$ cat src/rtl/ps2_tx.sv
// PS/2 host-to-device transmitter.
// Sends one command/data byte to a PS/2 device. The host first inhibits the
// bus by pulling the clock low (request-to-send), then presents a start bit
// and lets the device clock out eight data bits (LSB first) and odd parity.
// After that it releases data for the stop bit and samples the device
// acknowledge.
//
// Parameters:
//   INHIBIT_CYCLES - clk cycles the PS/2 clock is held low for request-to-send (>= 2)
//   TIMEOUT_CYCLES - max clk cycles between device clock falls before abort
//   FILTER_LEN     - length of the PS/2 clock glitch filter, in samples
// Ports:
//   clk            - system clock
//   reset          - asynchronous active-high reset
//   wr_ps2         - single-cycle request to send din (honoured only when idle)
//   din            - byte to send
//   ps2c_in        - sampled PS/2 clock line
//   ps2d_in        - sampled PS/2 data line
//   ps2c_drive_low - 1: pull PS/2 clock low, 0: release
//   ps2d_drive_low - 1: pull PS/2 data low, 0: release
//   tx_idle        - high only while idle; gates the receive path
//   tx_done_tick   - one-cycle pulse when a frame completes
//   ack_err        - valid with tx_done_tick; 1 = device did not acknowledge
//   tx_err_tick    - one-cycle pulse when a transfer aborts on timeout
module ps2_tx #(
    parameter int INHIBIT_CYCLES = 5000,
    parameter int TIMEOUT_CYCLES = 100000,
    parameter int FILTER_LEN     = 8
) (
    input  logic       clk,
    input  logic       reset,
    input  logic       wr_ps2,
    input  logic [7:0] din,
    input  logic       ps2c_in,
    input  logic       ps2d_in,
    output logic       ps2c_drive_low,
    output logic       ps2d_drive_low,
    output logic       tx_idle,
    output logic       tx_done_tick,
    output logic       ack_err,
    output logic       tx_err_tick
);

    localparam int ICW = $clog2(INHIBIT_CYCLES + 1);
    localparam int TCW = $clog2(TIMEOUT_CYCLES + 1);
    localparam logic [ICW-1:0] INH_LOAD = ICW'(INHIBIT_CYCLES - 1);
    localparam logic [TCW-1:0] TMO_LOAD = TCW'(TIMEOUT_CYCLES - 1);

    typedef enum logic [2:0] {
        IDLE,
        RTS,
        START,
        DATA,
        STOP,
        ACK
    } state_t;

    state_t                state_q, state_d;
    logic [FILTER_LEN-1:0] filt_q, filt_d;
    logic                  fclk_q, fclk_d;
    logic                  fall_edge;
    logic [FILTER_LEN:0]   filt_shift;
    logic [ICW-1:0]        inh_q, inh_d;
    logic [TCW-1:0]        tmo_q, tmo_d;
    logic [3:0]            bit_q, bit_d;
    logic [8:0]            sreg_q, sreg_d;

    // Glitch filter: the filtered clock only changes once FILTER_LEN
    // consecutive samples agree, so short pulses are ignored.
    always_comb begin
        filt_shift = {ps2c_in, filt_q};
        filt_d     = filt_shift[FILTER_LEN:1];
        if (filt_q == '1) begin
            fclk_d = 1'b1;
        end else if (filt_q == '0) begin
            fclk_d = 1'b0;
        end else begin
            fclk_d = fclk_q;
        end
        fall_edge = fclk_q & ~fclk_d;
    end

    always_ff @(posedge clk or posedge reset) begin
        if (reset) begin
            state_q <= IDLE;
            filt_q  <= '1;
            fclk_q  <= 1'b1;
            inh_q   <= '0;
            tmo_q   <= '0;
            bit_q   <= '0;
            sreg_q  <= '0;
        end else begin
            state_q <= state_d;
            filt_q  <= filt_d;
            fclk_q  <= fclk_d;
            inh_q   <= inh_d;
            tmo_q   <= tmo_d;
            bit_q   <= bit_d;
            sreg_q  <= sreg_d;
        end
    end

    always_comb begin
        state_d        = state_q;
        inh_d          = inh_q;
        tmo_d          = tmo_q;
        bit_d          = bit_q;
        sreg_d         = sreg_q;
        ps2c_drive_low = 1'b0;
        ps2d_drive_low = 1'b0;
        tx_done_tick   = 1'b0;
        ack_err        = 1'b0;
        tx_err_tick    = 1'b0;
        tx_idle        = (state_q == IDLE);

        case (state_q)
            IDLE: begin
                if (wr_ps2) begin
                    sreg_d  = {~^din, din};
                    inh_d   = INH_LOAD;
                    state_d = RTS;
                end
            end
            RTS: begin
                ps2c_drive_low = 1'b1;
                if (inh_q == '0) begin
                    tmo_d   = TMO_LOAD;
                    state_d = START;
                end else begin
                    inh_d = inh_q - ICW'(1);
                end
            end
            START, DATA, STOP, ACK: begin
                if (state_q == START) begin
                    ps2d_drive_low = 1'b1;
                end else if (state_q == DATA) begin
                    ps2d_drive_low = ~sreg_q[0];
                end
                // A device clock fall always takes priority over the timeout.
                if (fall_edge) begin
                    tmo_d = TMO_LOAD;
                    case (state_q)
                        START: begin
                            bit_d   = '0;
                            state_d = DATA;
                        end
                        DATA: begin
                            sreg_d = {1'b0, sreg_q[8:1]};
                            bit_d  = bit_q + 4'd1;
                            if (bit_q == 4'd8) begin
                                state_d = STOP;
                            end
                        end
                        STOP: begin
                            state_d = ACK;
                        end
                        default: begin
                            tx_done_tick = 1'b1;
                            ack_err      = ps2d_in;
                            state_d      = IDLE;
                        end
                    endcase
                end else if (tmo_q == '0) begin
                    ps2d_drive_low = 1'b0;
                    tx_err_tick    = 1'b1;
                    state_d        = IDLE;
                end else begin
                    tmo_d = tmo_q - TCW'(1);
                end
            end
            default: begin
                state_d = IDLE;
            end
        endcase
    end

endmodule

$ cat config.mk
export PLATFORM = ihp-sg13g2
export DESIGN_NAME = ps2_tx
export DESIGN_NICKNAME = d
export VERILOG_FILES = /design/src/rtl/ps2_tx.sv
export SDC_FILE = /design/constraint.sdc
export NUM_CORES = 1
export LEC_CHECK = 0
export ABC_AREA = 1
export BUFFER_PORTS_ARGS = -buffer_cell sg13g2_buf_2
export CAP_MARGIN = 20
export CORE_MARGIN = 30
export CORE_UTILIZATION = 55
export CTS_CLUSTER_SIZE = 7
export DETAILED_ROUTE_END_ITERATION = 6
export GPL_TIMING_DRIVEN = 0
export PLACE_DENSITY = 0.77
export SLEW_MARGIN = 20
export SYNTH_ARGS = -nofsm -noshare
export SYNTH_HDL_FRONTEND = slang
export SYNTH_SLANG_ARGS = --single-unit
$ cat constraint.sdc
create_clock -name clk -period 3.1 [get_ports clk]
set_input_delay 0.62 -clock clk [delete_from_list [all_inputs] [get_ports clk]]
set_output_delay 0.62 -clock clk [all_outputs]
set_load 0.02 [all_outputs]
==> results of run 1 <==
## routing by layer
layer   track usage [%]  vias up  part of all wire (%)
Metal5                0        -                 0.037
Metal4            0.112        2                   3.4
Metal3             6.83       53                    38
Metal2             12.4      976                    58
Metal1                -     1237                     -
## kinds of logic after synthesis
logic type	share of synthesized area, %
xor gates and xnor gates	3.40
DFF	52.6
AOI/OAI and AO/OA	11.9
buffers and inverters	6.63
and+or+nand+nor	25.5
## sequential cells by signal (all words and copies together) (netlist names)
register,flops
inh_q,13
state_q,3
bit_q,4
sreg_q,9
filt_q,8
tmo_q,17
fclk_q,1
## cells in the mapped netlist, types with 4 or more instances
cell type        instances
sg13g2_a21oi_1          26
sg13g2_a22oi_1           4
sg13g2_dfrbpq_1         55
sg13g2_inv_1            54
sg13g2_nand2_1          73
sg13g2_nand2_2           5
sg13g2_nand2b_1          8
sg13g2_nand3_1          12
sg13g2_nand4_1           4
sg13g2_nor2_1           28
sg13g2_nor3_1            6
sg13g2_nor3_2            4
sg13g2_o21ai_1          30
sg13g2_xnor2_1          11
## per-stage QoR
step / worst slack, ns / cells
CTS: 0.380 / 387
finish: 0.432 / 387
floorplan: 1.00 / 344
global placement: 0.739 / 362
detailed placement: 0.661 / 377
global route: 0.159 / 387
## worst max-delay path, delay by kind of cell, from the launching register on
kind | cells | cell delay (ns)
buffers and inverters | 2 | 0.18
flip-flops | 1 | 0.20
AND/OR/NAND/NOR | 8 | 1.42
## cell type report
| cell class | instances | area share [%] |
|---|---|---|
| clock inverters | 1 | 0.0985 |
| plain buffers | 4 | 0.821 |
| clock buffers | 9 | 2.36 |
| flip-flops and latches | 55 | 48.8 |
| repair buffers | 33 | 4.92 |
| inverters | 54 | 5.32 |
| multi-input cells | 231 | 37.7 |
## where the power goes
group | total, mW | internal, mW | switching (mW)
Clock | 0.249 | 0.108 | 0.141
Sequential | 1.21 | 1.14 | 0.0641
Combinational | 0.542 | 0.181 | 0.361
## cells in the final DEF, fill, tap and decap left out, drive strengths merged, types with 10 or more instances in the layout
cell	n
nand2	78
inv	55
dfrbpq	55
buf	46
nor2	31
o21ai	30
a21oi	29
nand3	12
xnor2	11
nor3	10
## worst min path at each step
| stage | from | end | slack [ns] |
|---|---|---|---|
| global route | filt_q[3] | filt_q[2] | 0.22 |
| detailed placement | filt_q[3] | filt_q[2] | 0.20 |
| global placement | filt_q[3] | filt_q[2] | 0.20 |
| finish | filt_q[3] | filt_q[2] | 0.22 |
| CTS | filt_q[3] | filt_q[2] | 0.22 |
| floorplan | filt_q[3] | filt_q[2] | 0.19 |
==> results.json, run 1 <==
{
  "netlist-cell-type-count": 28,
  "route.detailed.drc": 0,
  "ir_drop_v": 0.00505,
  "half_perimeter_wire_length_after_placement_um": 6360,
  "yosys_warnings": 1,
  "post_synthesis_cell_area_um2": 5120,
  "die_area_um2": 24500,
  "synth_top_cell_area_share_pct": 52.6,
  "antenna_violations_before_repair": 0,
  "crit_path_end_kind": "primary output",
  "cts.repair_timing.setup_buffer_count": 0,
  "floorplan.die.width_um": 156,
  "power.density_cell_area_nw_per_um2": 362,
  "firstDrtPassIters": 4,
  "areaGrowthSynthToFinish_pct": 7.98,
  "tritoncts_clock_tree": "built",
  "postLayoutCoreUtil_pct": 60.9,
  "flip_flop_and_latch_area_um2": 2690,
  "worstSetupStartpoint": "tmo_q[1]",
  "footprint_of_the_multi_input_gates_um2": 2080,
  "synth_top_cell_by_area": "sg13g2_dfrbpq_1",
  "insertedDiodeCount": 0,
  "post-route-cell-area_um2": 5530,
  "detailroute.via_count": 2268,
  "overall_fraction_of_global_route_tracks_in_use_pct": 4.67,
  "cellLeakagePower_nw": 244,
  "timing.final.hold_violations": 0,
  "clock_transition_at_the_registers_of_the_reported_paths_ns": 0.05,
  "clock_sink_count": 55,
  "drv_fanout": 0,
  "setup_repair_after_global_routing_missed_its_margin": "false",
  "cts_resizes": 0,
  "metal4WireLength_um": 277,
  "fillCellCount": 497,
  "max_stage_delay_ns": 0.25,
  "die-height_um": 156,
  "num_rows": 25,
  "synth.net_count": 357,
  "timing.critical_path.to": "tx_err_tick",
  "timing.reg2reg.setup_slack_ns": 0.76,
  "initial_core_util_pct": 56.4,
  "via_per_inst": 5.86,
  "global_route_wire_length_before_repair_um": 13200,
  "worstMarginPinSlew_ns": 0.351,
  "syn_inst": 344,
  "crit_path_top_delay_cell": "sg13g2_nand4_1",
  "total_grt_overflow": 0,
  "cts_inserted_buffers": 9,
  "synthesis_stage_register_bit_count": 55,
  "average_size_of_a_mapped_cell_um2": 14.9,
  "critPathMaxFanout": 4,
  "worst_r2r_endpoint": "tmo_q[7]",
  "drt_iter0_markers": 131,
  "route.metal3.wl_um": 3100,
  "drive_gt1_share_pct": 11.9,
  "worst_path_cell_chain": "nor2_2, nand4_1, nor3_2, nand3_1, nor3_2, nand3_1, nor3_2, nand4_1, inv_1, buf_2",
  "htree_num_levels": 3,
  "regToRegStartpoint": "tmo_q[1]",
  "timing.setup.critical_path_class": "flip-flop to primary output",
  "fmaxAchievable_ghz": 0.375,
  "hold-path-cell-count": 0,
  "finalSetupTns_ns": 0,
  "power.total_mw": 2.00,
  "timing.hold.ws_ns": 0.219,
  "routed_wire_length_per_instance_um": 21.0,
  "cp-start-kind": "flip-flop",
  "final.min_clock_period_ns": 2.67,
  "worst_path_most_repeated_cell": "sg13g2_nor3_2",
  "root_buffer": "sg13g2_buf_4",
  "clk_latency_worst_skew_pair_ns": 0.24,
  "boundaryPins": 19,
  "wp_data_required_ns": 2.48,
  "ys.flop_type": "sg13g2_dfrbpq_1",
  "relSlewSlack_pct": 86.0,
  "max_cap_viol_count": 0,
  "status": "complete, no violations",
  "final_nets": 401,
  "wirelength_metal2_um": 4750,
  "placedInstanceArea_um2": 5390,
  "ys_seq_area_share_pct": 52.6,
  "clockBufferDepth": 2,
  "grt_start_max_net_pins": 9,
  "synth.area.top_cells": "sg13g2_dfrbpq_1 (53%), sg13g2_nand2_1 (10%), sg13g2_inv_1 (5.7%), sg13g2_o21ai_1 (5.3%), sg13g2_a21oi_1 (4.6%)",
  "timing.critical_path.arrival_ns": 2.05,
  "vias_in_the_first_global_route": 2251,
  "timing.final.crit_share_pct": 86.1,
  "buffer_ports.inserted": 18,
  "floorplan.tapcells": 0,
  "detail-route-antenna-nets": 0,
  "drt_wl_total_um": 8130,
  "globalplace.congestion": 0.473,
  "postCtsHoldBufs": 0,
  "max_slew_violation_total_from_the_final_report": 0,
  "worst_clock_skew_ns": 0.00915,
  "setup_viol": 0,
  "r2r.worst_path.cells": 12,
  "design.core.area_um2": 9070,
  "min_path_type": "flip-flop to flip-flop"
}
No activity file was read; power rests on OpenSTA's default activity.
==> inputs of run 2 (changes only) <==
==> constraint.sdc (replaced) <==
create_clock -name clk -period 2.7 [get_ports clk]
set_input_delay 0.54 -clock clk [delete_from_list [all_inputs] [get_ports clk]]
set_output_delay 0.54 -clock clk [all_outputs]
set_load 0.02 [all_outputs]
==> run 2 against run 1 <==
Against the previous run:
- sequential cell count unchanged
- non-clock buffer count increased by 4
- sequential share of layout area is 0.25 points lower
- clock-buffer cell count did not move
- die area unchanged
- worst setup slack worse by 0.21 ns
- routed wire length grew 0.66%
- global-route usage unchanged
- final cell count increased by 1.0%
- critical path type unchanged
==> results.json, run 2 (synthesis results as in run 1) <==
{
  "worst_clock_skew_ns": 0.00947,
  "timing.setup.critical_path_class": "flip-flop to primary output",
  "metal4WireLength_um": 274,
  "cp-start-kind": "flip-flop",
  "worst_path_cell_chain": "nor2_2, nand4_1, nor3_2, nand3_1, nor3_2, nand3_1, nor3_2, nand4_1, inv_1, buf_2",
  "detail-route-antenna-nets": 0,
  "critical_path.top_delay_family": "simple AND/OR/NAND/NOR gates",
  "wirelength_metal2_um": 4800,
  "global_route_wire_length_before_repair_um": 13200,
  "max_cap_viol_count": 0,
  "detailroute.via_count": 2268,
  "dp_slack_ns": 0.328,
  "largest_register_ff_count": 17,
  "drv_fanout": 0,
  "overall_fraction_of_global_route_tracks_in_use_pct": 4.67,
  "top_register": "tmo_q",
  "status": "complete, no violations",
  "boundaryPins": 19,
  "num_rows": 25,
  "clock_transition_at_the_registers_of_the_reported_paths_ns": 0.05,
  "cts_resizes": 0,
  "power.density_cell_area_nw_per_um2": 413,
  "clock_sink_count": 55,
  "clk_latency_worst_skew_pair_ns": 0.24,
  "fmaxAchievable_ghz": 0.404,
  "crit_path_top_delay_cell": "sg13g2_dfrbpq_1",
  "routed_wire_length_per_instance_um": 20.9,
  "route.detailed.drc": 0,
  "clockBufferDepth": 2,
  "cellLeakagePower_nw": 242,
  "max_stage_delay_ns": 0.21,
  "wp_data_required_ns": 2.16,
  "power.total_mw": 2.30,
  "most-common-layout-cells": "sg13g2_nand2_1 (73), sg13g2_inv_1 (55), sg13g2_dfrbpq_1 (55), sg13g2_o21ai_1 (30), sg13g2_nor2_1 (28)",
  "vias_in_the_first_global_route": 2251,
  "timing.final.hold_violations": 0,
  "grt_start_max_net_pins": 9,
  "total_grt_overflow": 0,
  "drive_gt1_share_pct": 11.8,
  "final.setup.worst_slack_ns": 0.223,
  "crit_path_end_kind": "primary output",
  "buffer_ports.inserted": 18,
  "die-height_um": 156,
  "die_area_um2": 24500,
  "drt_wl_total_um": 8180,
  "globalplace.congestion": 0.473,
  "ir_drop_v": 0.00517,
  "via_per_inst": 5.80,
  "half_perimeter_wire_length_after_placement_um": 6360,
  "critPathMaxFanout": 4,
  "floorplan.tapcells": 0,
  "route.metal3.wl_um": 3110,
  "root_buffer": "sg13g2_buf_4",
  "htree_num_levels": 3,
  "setup_viol": 0,
  "floorplan.die.width_um": 156,
  "timing.hold.ws_ns": 0.219,
  "firstDrtPassIters": 4,
  "timing.final.crit_share_pct": 91.7,
  "relSlewSlack_pct": 86.0,
  "min_path_type": "flip-flop to flip-flop",
  "cts_inserted_buffers": 9,
  "initial_core_util_pct": 56.4,
  "final_common_cell": "sg13g2_nand2_1",
  "post-route-cell-area_um2": 5560,
  "final.min_clock_period_ns": 2.48,
  "postCtsHoldBufs": 0,
  "placedInstanceArea_um2": 5390,
  "areaGrowthSynthToFinish_pct": 8.54,
  "timing.critical_path.arrival_ns": 1.94,
  "antenna_violations_before_repair": 0,
  "design.core.area_um2": 9070,
  "worst_path_most_repeated_cell": "sg13g2_nor3_2",
  "drt_iter0_markers": 112,
  "max_slew_violation_total_from_the_final_report": 0,
  "largestRegisters": "tmo_q x17, inh_q x13, sreg_q x9",
  "worstMarginPinSlew_ns": 0.351,
  "insertedDiodeCount": 0,
  "final_nets": 405,
  "timing.critical_path.buf_inv": 2,
  "tritoncts_clock_tree": "built"
}
## run 2: changes by cell type in the layout (fill, tap and decap cells not counted), sizes merged
| cell | change |
|---|---|
| buf | +4 |
## run 2: worst paths after layout
kind / from / end / slack [ns] / cells past startpoint
max in group asynchronous: reset / filt_q[3] / 1.49 / 5
min in group asynchronous: reset / state_q[0] / 0.72 / 3
min reg2reg: filt_q[3] / filt_q[2] / 0.22 / 0
max: tmo_q[1] / tx_err_tick / 0.22 / 10
max reg2reg: inh_q[0] / tmo_q[7] / 0.38 / 13
min: filt_q[3] / filt_q[2] / 0.22 / 0
## run 2: routing by layer
layer / vias to the layer above / global-route usage (%) / share of wire, %
Metal1: 1245 / - / -
Metal2: 971 / 12.4 / 59
Metal3: 52 / 6.83 / 38
Metal4: 0 / 0.112 / 3.3
Metal5: - / 0 / 0
## run 2: area by class of cell
type,instances,area [um2]
Buffer,4,45.4
Clock buffer,9,131
Clock inverter,1,5.44
Fill cell,500,3520
Inverter,54,294
Multi-Input combinational cell,231,2080
Sequential cell,55,2690
Timing Repair Buffer,37,301
## run 2: worst register-to-register path, stage delays in order (launching register included)
cell and delay, ns:
sg13g2_dfrbpq_1 0.21, sg13g2_nor3_2 0.17, sg13g2_nand4_1 0.21, sg13g2_nor2_1 0.18, sg13g2_nand2b_1 0.15, sg13g2_nor4_2 0.16, sg13g2_nand2b_1 0.13, sg13g2_nor2_1 0.09
sg13g2_nor2_2 0.10, sg13g2_a21oi_1 0.20, sg13g2_nand2_2 0.19, sg13g2_buf_8 0.12, sg13g2_buf_1 0.18, sg13g2_a21oi_1 0.11
## run 2: report_power, final
part | total (mW) | switching, mW | internal (mW)
sequential | 1.39 | 0.0738 | 1.31
clock | 0.287 | 0.163 | 0.124
combinational | 0.621 | 0.413 | 0.208
## run 2: repair_timing
action | in CTS | in global routing
endpoints found under the hold margin | 0 | 0
setup buffers | 0 | 4
setup endpoints to repair | 0 | 2
## run 2: stage by stage
stage	TNS (ns)	utilization, %	std cells
2_1_floorplan	0	-	344
3_3_place_gp	0	58.2	362
3_5_place_dp	0	59.4	377
4_1_cts	0	60.9	387
5_1_grt	-0.00717	61.2	391
6_report	0	61.2	391
==> inputs of run 3 (changes only) <==
--- a/config.mk
+++ b/config.mk
@@ -8,12 +8,12 @@
 export ABC_AREA = 1
 export BUFFER_PORTS_ARGS = -buffer_cell sg13g2_buf_2
 export CAP_MARGIN = 20
-export CORE_MARGIN = 30
 export CORE_UTILIZATION = 55
 export CTS_CLUSTER_SIZE = 7
 export DETAILED_ROUTE_END_ITERATION = 6
 export GPL_TIMING_DRIVEN = 0
 export PLACE_DENSITY = 0.77
+export SETUP_SLACK_MARGIN = 0.3
 export SLEW_MARGIN = 20
 export SYNTH_ARGS = -nofsm -noshare
 export SYNTH_HDL_FRONTEND = slang
==> run 3 against run 2 <==
Against the previous run:
- die area decreased by 29%
- clock power rose by 1%
- worst hold slack worse by 0.0055 ns
- combinational power about the same
- core utilization increased by 0.84 points
- first-iteration DRC count increased by 21%
- critical path depth grew 1
- final cell count grew 2.0%
- sequential cell count unchanged
- critical path type unchanged
- critical endpoint is now ps2d_drive_low
- largest cell class unchanged
- largest power group unchanged
- highest routed layer unchanged
==> results.json, run 3 (synthesis results as in run 1) <==
{
  "crit_path_end_kind": "primary output",
  "half_perimeter_wire_length_after_placement_um": 6070,
  "clock_sink_count": 55,
  "detail-route-antenna-nets": 0,
  "clock_transition_at_the_registers_of_the_reported_paths_ns": 0.05,
  "via_per_inst": 5.88,
  "timing.reg2reg.setup_slack_ns": 0.51,
  "status": "complete, no violations",
  "globalplace.congestion": 0.460,
  "max_cap_viol_count": 0,
  "routed_wire_length_per_instance_um": 20.4,
  "most-common-layout-cells": "sg13g2_nand2_1 (73), sg13g2_inv_1 (55), sg13g2_dfrbpq_1 (53), sg13g2_o21ai_1 (30), sg13g2_buf_1 (30)",
  "floorplan.tapcells": 0,
  "largestRegisters": "tmo_q x17, inh_q x13, sreg_q x9",
  "final.min_clock_period_ns": 2.35,
  "root_buffer": "sg13g2_buf_4",
  "design.core.area_um2": 9070,
  "footprint_of_the_multi_input_gates_um2": 2100,
  "insertedDiodeCount": 0,
  "drt_wl_total_um": 8150,
  "floorplan.die.width_um": 131,
  "min_path_type": "flip-flop to flip-flop",
  "final_common_cell": "sg13g2_nand2_1",
  "buffer_ports.inserted": 18,
  "worst_clock_skew_ns": 0.00889,
  "worst_r2r_endpoint": "tmo_q[4]",
  "timing.setup.critical_path_class": "flip-flop to primary output",
  "boundaryPins": 19,
  "regToRegStartpoint": "inh_q[0]",
  "top_register": "tmo_q",
  "power.density_cell_area_nw_per_um2": 409,
  "final_nets": 413,
  "worstSetupStartpoint": "tmo_q[1]",
  "setup_repair_after_global_routing_missed_its_margin": "true",
  "die-height_um": 131,
  "antenna_violations_before_repair": 0,
  "relSlewSlack_pct": 87.9,
  "overall_fraction_of_global_route_tracks_in_use_pct": 6.77,
  "timing.final.crit_share_pct": 87.2,
  "r2r.worst_path.cells": 13,
  "fmaxAchievable_ghz": 0.425,
  "htree_num_levels": 3,
  "cp-start-kind": "flip-flop",
  "num_rows": 25,
  "layout.cells.non_filler": 399,
  "numPlacedInstances": 376,
  "drive_gt1_share_pct": 12.8,
  "drt_iter0_markers": 136,
  "detailroute.via_count": 2347,
  "finalSetupTns_ns": 0,
  "clockBufferDepth": 2,
  "drv_fanout": 0,
  "cellLeakagePower_nw": 237,
  "wp_data_required_ns": 2.16,
  "tritoncts_clock_tree": "built",
  "timing.final.hold_violations": 0,
  "route.detailed.drc": 0,
  "timing.critical_path.arrival_ns": 1.81,
  "postCtsHoldBufs": 0,
  "vias_in_the_first_global_route": 2320,
  "timing.critical_path.to": "ps2d_drive_low",
  "critPathMaxFanout": 4,
  "power.total_mw": 2.30,
  "largest_register_ff_count": 17,
  "global_route_wire_length_before_repair_um": 13400,
  "total_grt_overflow": 0,
  "areaGrowthSynthToFinish_pct": 10.0,
  "flip_flop_and_latch_area_um2": 2700,
  "grt_start_max_net_pins": 9,
  "clk_latency_worst_skew_pair_ns": 0.24,
  "worstMarginPinSlew_ns": 0.304,
  "die_area_um2": 17300,
  "setup_viol": 0,
  "initial_core_util_pct": 56.4,
  "ir_drop_v": 0.00677,
  "max_slew_violation_total_from_the_final_report": 0,
  "fillCellCount": 495,
  "firstDrtPassIters": 4,
  "cts_inserted_buffers": 9
}
-- run 3: cell count changes in the layout (fill, tap and decap cells not counted), sizes merged --
cell	delta
buf	+8
-- run 3: metrics by stage --
stage	instance area, um2	setup WS, ns	util [%]	hold slack (ns)
2_1_floorplan	5120	0.682	-	0.193
3_3_place_gp	5280	0.418	58.2	0.200
3_5_place_dp	5380	0.350	59.3	0.206
4_1_cts	5550	0.311	61.2	0.217
5_1_grt	5630	0.117	62.1	0.226
6_report	5630	0.347	62.1	0.214
-- run 3: how the worst min path moves through the flow --
stage | cells after the start | from | to | slack [ns]
after CTS | 0 | filt_q[3] | filt_q[2] | 0.22
after detailed placement | 0 | filt_q[3] | filt_q[2] | 0.21
after global placement | 0 | filt_q[3] | filt_q[2] | 0.20
after global routing | 0 | filt_q[3] | filt_q[2] | 0.23
final | 0 | filt_q[3] | filt_q[2] | 0.21
after floorplan | 0 | filt_q[3] | filt_q[2] | 0.19
-- run 3: power by group --
part / switching [mW] / internal [mW]
Sequential: 0.0743 / 1.32
Clock: 0.166 / 0.124
Combinational: 0.411 / 0.213
-- run 3: critical path: stages, from the launching register on --
cell and delay (ns):
sg13g2_dfrbpq_2 0.20, sg13g2_nor2_2 0.07, sg13g2_nand4_1 0.16, sg13g2_nor3_2 0.16
sg13g2_nand3_1 0.15, sg13g2_nor3_2 0.16, sg13g2_nand3_1 0.14, sg13g2_nor3_2 0.16
sg13g2_nand3_1 0.16, sg13g2_inv_1 0.07, sg13g2_a21oi_2 0.06, sg13g2_buf_2 0.10
-- run 3: layer usage --
metal | global-route usage [%] | vias up | wire length, um
Metal1 | - | 1255 | -
Metal2 | 18.1 | 1041 | 4410
Metal3 | 10.0 | 51 | 3410
Metal4 | 0 | 0 | 334
Metal5 | 0 | - | 0
-- run 3: repair_timing --
action,in CTS,in global routing
pin swaps,3,8
setup buffers,4,9
endpoints found under the setup margin,2,10
gates cloned,0,0
resized for setup,0,5
-- run 3: layout make-up --
| cell class | instances | share of cell area [%] |
|---|---|---|
| flip-flops and latches | 55 | 47.9 |
| multi-input cells | 231 | 37.3 |
| repair buffers | 45 | 6.38 |
| inverters | 54 | 5.22 |
| clock buffers | 9 | 2.32 |
| plain buffers | 4 | 0.805 |
| clock inverters | 1 | 0.0966 |
